===== src/rtl/stream_mux_pkg.sv =====
// Shared definitions for the N-to-1 stream multiplexer and its round-robin arbiter.
package stream_mux_pkg;

  localparam logic MODE_SEL = 1'b0;
  localparam logic MODE_RR  = 1'b1;

endpackage


===== src/rtl/stream_mux_n_to_one_rr_arbiter.sv =====
// Rotating-priority arbiter: the search starts just after the last granted
// channel and wraps modulo N. The result is one-hot, or zero when disabled or idle.
module rr_arbiter #(
  parameter int N  = 4,
  parameter int SW = $clog2(N)
) (
  input  logic [N-1:0]  req,
  input  logic [SW-1:0] last,
  input  logic          en,
  output logic [N-1:0]  gnt
);

  logic [SW-1:0] idx;
  logic          found;

  always_comb begin
    gnt   = '0;
    found = 1'b0;
    idx   = '0;
    if (en) begin
      for (int k = 1; k <= N; k++) begin
        idx = SW'((int'(last) + k) % N);
        if (!found && req[idx]) begin
          gnt[idx] = 1'b1;
          found    = 1'b1;
        end
      end
    end
  end

endmodule


===== src/rtl/stream_mux_n_to_one.sv =====
// Registered N-to-1 valid/ready stream mux with explicit-select and round-robin
// modes; a single output register gives one-cycle latency at full throughput.
module stream_mux_n_to_one
  import stream_mux_pkg::*;
#(
  parameter int N  = 4,
  parameter int W  = 8,
  parameter int SW = $clog2(N)
) (
  input  logic           clk,
  input  logic           rst,
  input  logic           mode,
  input  logic [SW-1:0]  sel,
  input  logic [N-1:0]   in_valid,
  input  logic [N*W-1:0] in_data,
  output logic [N-1:0]   in_ready,
  output logic           out_valid,
  output logic [W-1:0]   out_data,
  output logic [SW-1:0]  out_chan,
  input  logic           out_ready
);

  logic          out_valid_q, out_valid_d;
  logic [W-1:0]  out_data_q,  out_data_d;
  logic [SW-1:0] out_chan_q,  out_chan_d;
  logic [SW-1:0] last_q,      last_d;

  logic [N-1:0]  sel_hit;
  logic [N-1:0]  grant_sel;
  logic [N-1:0]  grant_rr;
  logic [N-1:0]  grant;
  logic [W-1:0]  masked_data [N];
  logic [W-1:0]  mux_data;
  logic [SW-1:0] mux_chan;
  logic          load;
  logic          in_xfer;

  // A decoded select never matches a code >= N, so unused codes grant nothing.
  for (genvar gi = 0; gi < N; gi++) begin : g_sel
    assign sel_hit[gi] = (sel == SW'(gi));
  end
  assign grant_sel = in_valid & sel_hit;

  rr_arbiter #(
    .N  (N),
    .SW (SW)
  ) u_rr_arbiter (
    .req  (in_valid),
    .last (last_q),
    .en   (mode == MODE_RR),
    .gnt  (grant_rr)
  );

  assign grant    = (mode == MODE_RR) ? grant_rr : grant_sel;
  assign load     = !out_valid_q || out_ready;
  assign in_ready = grant & {N{load}};
  assign in_xfer  = |in_ready;

  // AND-OR data mux: each lane is gated by its grant bit, then all lanes are ORed.
  for (genvar gi = 0; gi < N; gi++) begin : g_mask
    assign masked_data[gi] = {W{grant[gi]}} & in_data[gi*W +: W];
  end

  always_comb begin
    mux_data = '0;
    mux_chan = '0;
    for (int i = 0; i < N; i++) begin
      mux_data = mux_data | masked_data[i];
      if (grant[i]) begin
        mux_chan = mux_chan | SW'(i);
      end
    end
  end

  always_comb begin
    out_valid_d = out_valid_q;
    out_data_d  = out_data_q;
    out_chan_d  = out_chan_q;
    last_d      = last_q;
    if (in_xfer) begin
      out_valid_d = 1'b1;
      out_data_d  = mux_data;
      out_chan_d  = mux_chan;
      if (mode == MODE_RR) begin
        last_d = mux_chan;
      end
    end else if (out_valid_q && out_ready) begin
      out_valid_d = 1'b0;
    end
  end

  always_ff @(posedge clk) begin
    if (rst) begin
      out_valid_q <= 1'b0;
      out_data_q  <= '0;
      out_chan_q  <= '0;
      last_q      <= SW'(N - 1);
    end else begin
      out_valid_q <= out_valid_d;
      out_data_q  <= out_data_d;
      out_chan_q  <= out_chan_d;
      last_q      <= last_d;
    end
  end

  assign out_valid = out_valid_q;
  assign out_data  = out_data_q;
  assign out_chan  = out_chan_q;

endmodule


===== config.mk =====
export PLATFORM = asap7
export DESIGN_NAME = stream_mux_n_to_one
export DESIGN_NICKNAME = d
export VERILOG_FILES = /design/src/rtl/stream_mux_pkg.sv /design/src/rtl/stream_mux_n_to_one_rr_arbiter.sv /design/src/rtl/stream_mux_n_to_one.sv
export SDC_FILE = /design/constraint.sdc
export NUM_CORES = 1
export LEC_CHECK = 0
export ABC_CLOCK_PERIOD_IN_PS = 610
export BUFFER_PORTS_ARGS = -buffer_cell BUFx2_ASAP7_75t_R
export CAP_MARGIN = 20
export CORE_AREA = 0.5 0.5 7.5 5
export CORNER = TC
export DETAILED_ROUTE_END_ITERATION = 10
export DIE_AREA = 0 0 8 5.5
export GPL_TIMING_DRIVEN = 0
export PLACE_DENSITY = 0.83
export SLEW_MARGIN = 10
export SYNTH_ARGS = -nofsm -noshare
export SYNTH_HDL_FRONTEND = slang
export SYNTH_HIERARCHICAL = 1
export SYNTH_MINIMUM_KEEP_SIZE = 0
export SYNTH_SLANG_ARGS = --single-unit

===== constraint.sdc =====
# times in ps, capacitances in fF
create_clock -name clk -period 610 [get_ports clk]
set_input_delay 122 -clock clk [delete_from_list [all_inputs] [get_ports clk]]
set_output_delay 122 -clock clk [all_outputs]
set_load 0.5 [all_outputs]

==> flow_summary.toml <==
[synth]
most_used_dff_post_synth = "DFFHQNx1"
post-synth-top-area-cell = "DFFHQNx1"
seq_area_frac_synth_pct = 26.7
ys_async_sr_fraction_pct = 0
synth.top_cells.by_count = "INVx1 (21), DFFHQNx1 (13), AO221x1 (8), AO22x1 (8), AO22x2 (8)"
synth.ff_latch_count = 13
synth_simple_gate_area_share_pct = 17.0
synth-xor-area-share_pct = 0
synth.top_cells.by_area = "DFFHQNx1 (27%), AO221x1 (8.2%), AO22x2 (8.2%)"
syn_avg_cell_area_um2 = 0.121
post_synth_inst_count = 117
yosysWarnings = 33
dominant_combinational_cell_family_by_area_after_synthesis = "compound AO/OA/AOI/OAI gates"
synth_top_cell_area_share_pct = 26.7
mappedNetlistNets = 159
synth_cell_type_count = 27
post-synth-top-count-cell = "INVx1"
post_synth_fa_ha_maj_area_fraction_pct = 0
synth.cell_area_um2 = 14.2
complex_gate_fraction_of_the_synthesized_area_pct = 43.2

[grt]
all_layer_gr_usage_pct = 9.50
grt_pass1_wl_um = 524
grt_pass1_vias = 1288
grt_overflow_total = 0
grt_start_max_net_pins = 12

[timing]
timing.setup.tns_ps = 0
fin_crit_sh_pct = 74.4
slew-limit-headroom_pct = 81.8
achievable-frequency_mhz = 2200
hold-worst-slack_ps = 64.3
setup_repair_after_global_routing_missed_its_margin = "false"
fin_worst_skew_ps = 2.60
final-max-slew-violation-count = 0
period_needed_ps = 454
timing_worst_slew_pin_value_ps = 58.4
hold_violations = 0
count_of_final_setup_violators = 0

[worst_setup_path]
critical_path_required_ps = 488
critical_path_peak_fanout = 10
crit_path_max_delay_cell_type = "AND4x2"
r2r_path_start = "last_q[1]"
cp_cell_sequence = "BUFx2 -> BUFx6f -> AO21x1 -> NAND2x1 -> AND4x2 -> AO21x1 -> BUFx2 -> AND2x2 -> BUFx2"
cp.arrival_ps = 332
worst_setup_path_startpoint = "in_valid[1]"
worst_path_most_repeated_cell = "BUFx2"
slowest_delay_ps = 36
crit_path_end_kind = "output port"
crit_type = "input pin to output port"
critical_path.startpoint_type = "input pin"

[route]
drt_drc_violations_left = 0
vias_per_cell = 6.49
ant_nets = 0
dr_total_vias = 1349
first_pass_iters = 4
route.detailed.wl_per_inst_um = 1.54
drt-initial-drc-count = 32
final_routed_wirelength_across_all_metal_layers_um = 320

[run]
drv_cap = 0

[power_and_ir_drop]
post-layout-total-power_w = 0.0000725
vdd.ir_drop.worst_uv = 1040
power.density_nw_per_um2 = 3730
power.static_leakage_nw = 17.1

[cts]
worst_skew_pair.late_latency_ps = 41
post_cts.resized_instances = 0
post_cts.repair.setup_buffers = 0
ctsLongestPathBuffers = 2
worst_setup_hold_path_clk_slew_ps = 23
cts.root.buffer_cell = "BUFx2"
cts_tree = "done"
cts-buffers-inserted = 3
hold_buffers = 0
cts.sinks = 13
cts.htree.levels = 1

[final_layout]
antenna_cells = 0
number_of_nets_in_the_finished_design = 219
syn_to_final_growth_pct = 36.9
finalCoreUtilization_pct = 65.0
final_area_um2 = 19.4
post_route_cells_drive_above_1_share_pct = 52.3

[placed_design]
placed_area_um2 = 19.1
place_hpwl_um = 264
gp_congestion = 0.491
placement.io_buffers = 55

[die]
core.rowCount = 16
dieHeight_um = 5.50
die_footprint_um2 = 44.0
ios = 57
initial_utilization_pct = 47.5
dieWidth_um = 8
core_area_um2 = 29.9

[run_status]
outcome = "finished, final reports clean"

[worst_hold_path]
min-delay-path-class = "flip-flop to flip-flop"
hold_path_startpoint = "out_data[3]"
## placed cells by master (no fill, tap or decap)
cell type	n
BUFx2	63
INVx1	21
DFFHQNx1	13
AO22x1	8
AO221x1	8
AO22x2	8
AO21x1	7
AND2x2	7
AOI21x1	6
AND4x1	4
BUFx6f	4
NOR2x1	4
OAI21x1	4
AND3x1	3
OA21x2	3
AND4x2	2
INVx3	1
OR2x2	1
AO21x2	1
OR4x1	1
AND3x2	1
AOI211x1	1
NOR3x1	1
NAND2x1	1
OA211x2	1
OAI22x1	1
AO32x1	1
## final timing paths
kind	cells after the start	slack, ps	to
worst min register to register	2	64	out_data[3]
worst min-delay path	2	64	out_data[3]
worst max register to register	10	279	out_data[0]
worst max-delay path	9	156	in_ready[2]
## cell type report
class,count,area [um2]
inverter,22,0.991
tap,32,0.933
sequential,13,3.79
timing repair buffer,55,4.01
clock buffer,4,0.292
multi-input combinational,74,8.53
buffer,8,0.875
fill,156,10.4
## kinds of logic (layout without fill, tap and decap cells)
logic type | count (synthesis) | in the layout
AO/OA/AOI/OAI | 49 | 49
buffers and inverters | 30 | 89
flip-flops | 13 | 13
AND/OR/NAND/NOR | 25 | 25
## state kept, by name (all words and copies together), names as in the netlist
name / cells
out_data: 8
last_q: 2
out_chan: 2
out_valid: 1
## power breakdown
group | internal, W | switching, W
clock network | 0.00000665 | 0.00000796
registers | 0.0000287 | 0.000000751
logic | 0.0000152 | 0.0000133
total | 0.0000505 | 0.0000220
## stage by stage
stage	cells	setup slack [ps]
detailed placement	204	158
global route	208	149
finish	208	156
CTS	208	157
floorplan	117	208
global placement	204	159
## layer usage
layer  vias to the layer above  global-route usage (%)  wire, um
M7                           -                       0         0
M6                           0                       0         0
M5                           0                    3.76        23
M4                          42                    4.30        35
M3                         104                    17.4       134
M2                         660                    21.2       127
M1                         543                       -         -
## critical path: cells and delay by family
kind	cells	cell delay [ps]
compound gates	2	46
buf+inv	4	88
simple gates	3	73
No activity file was read; power rests on OpenSTA's default activity.
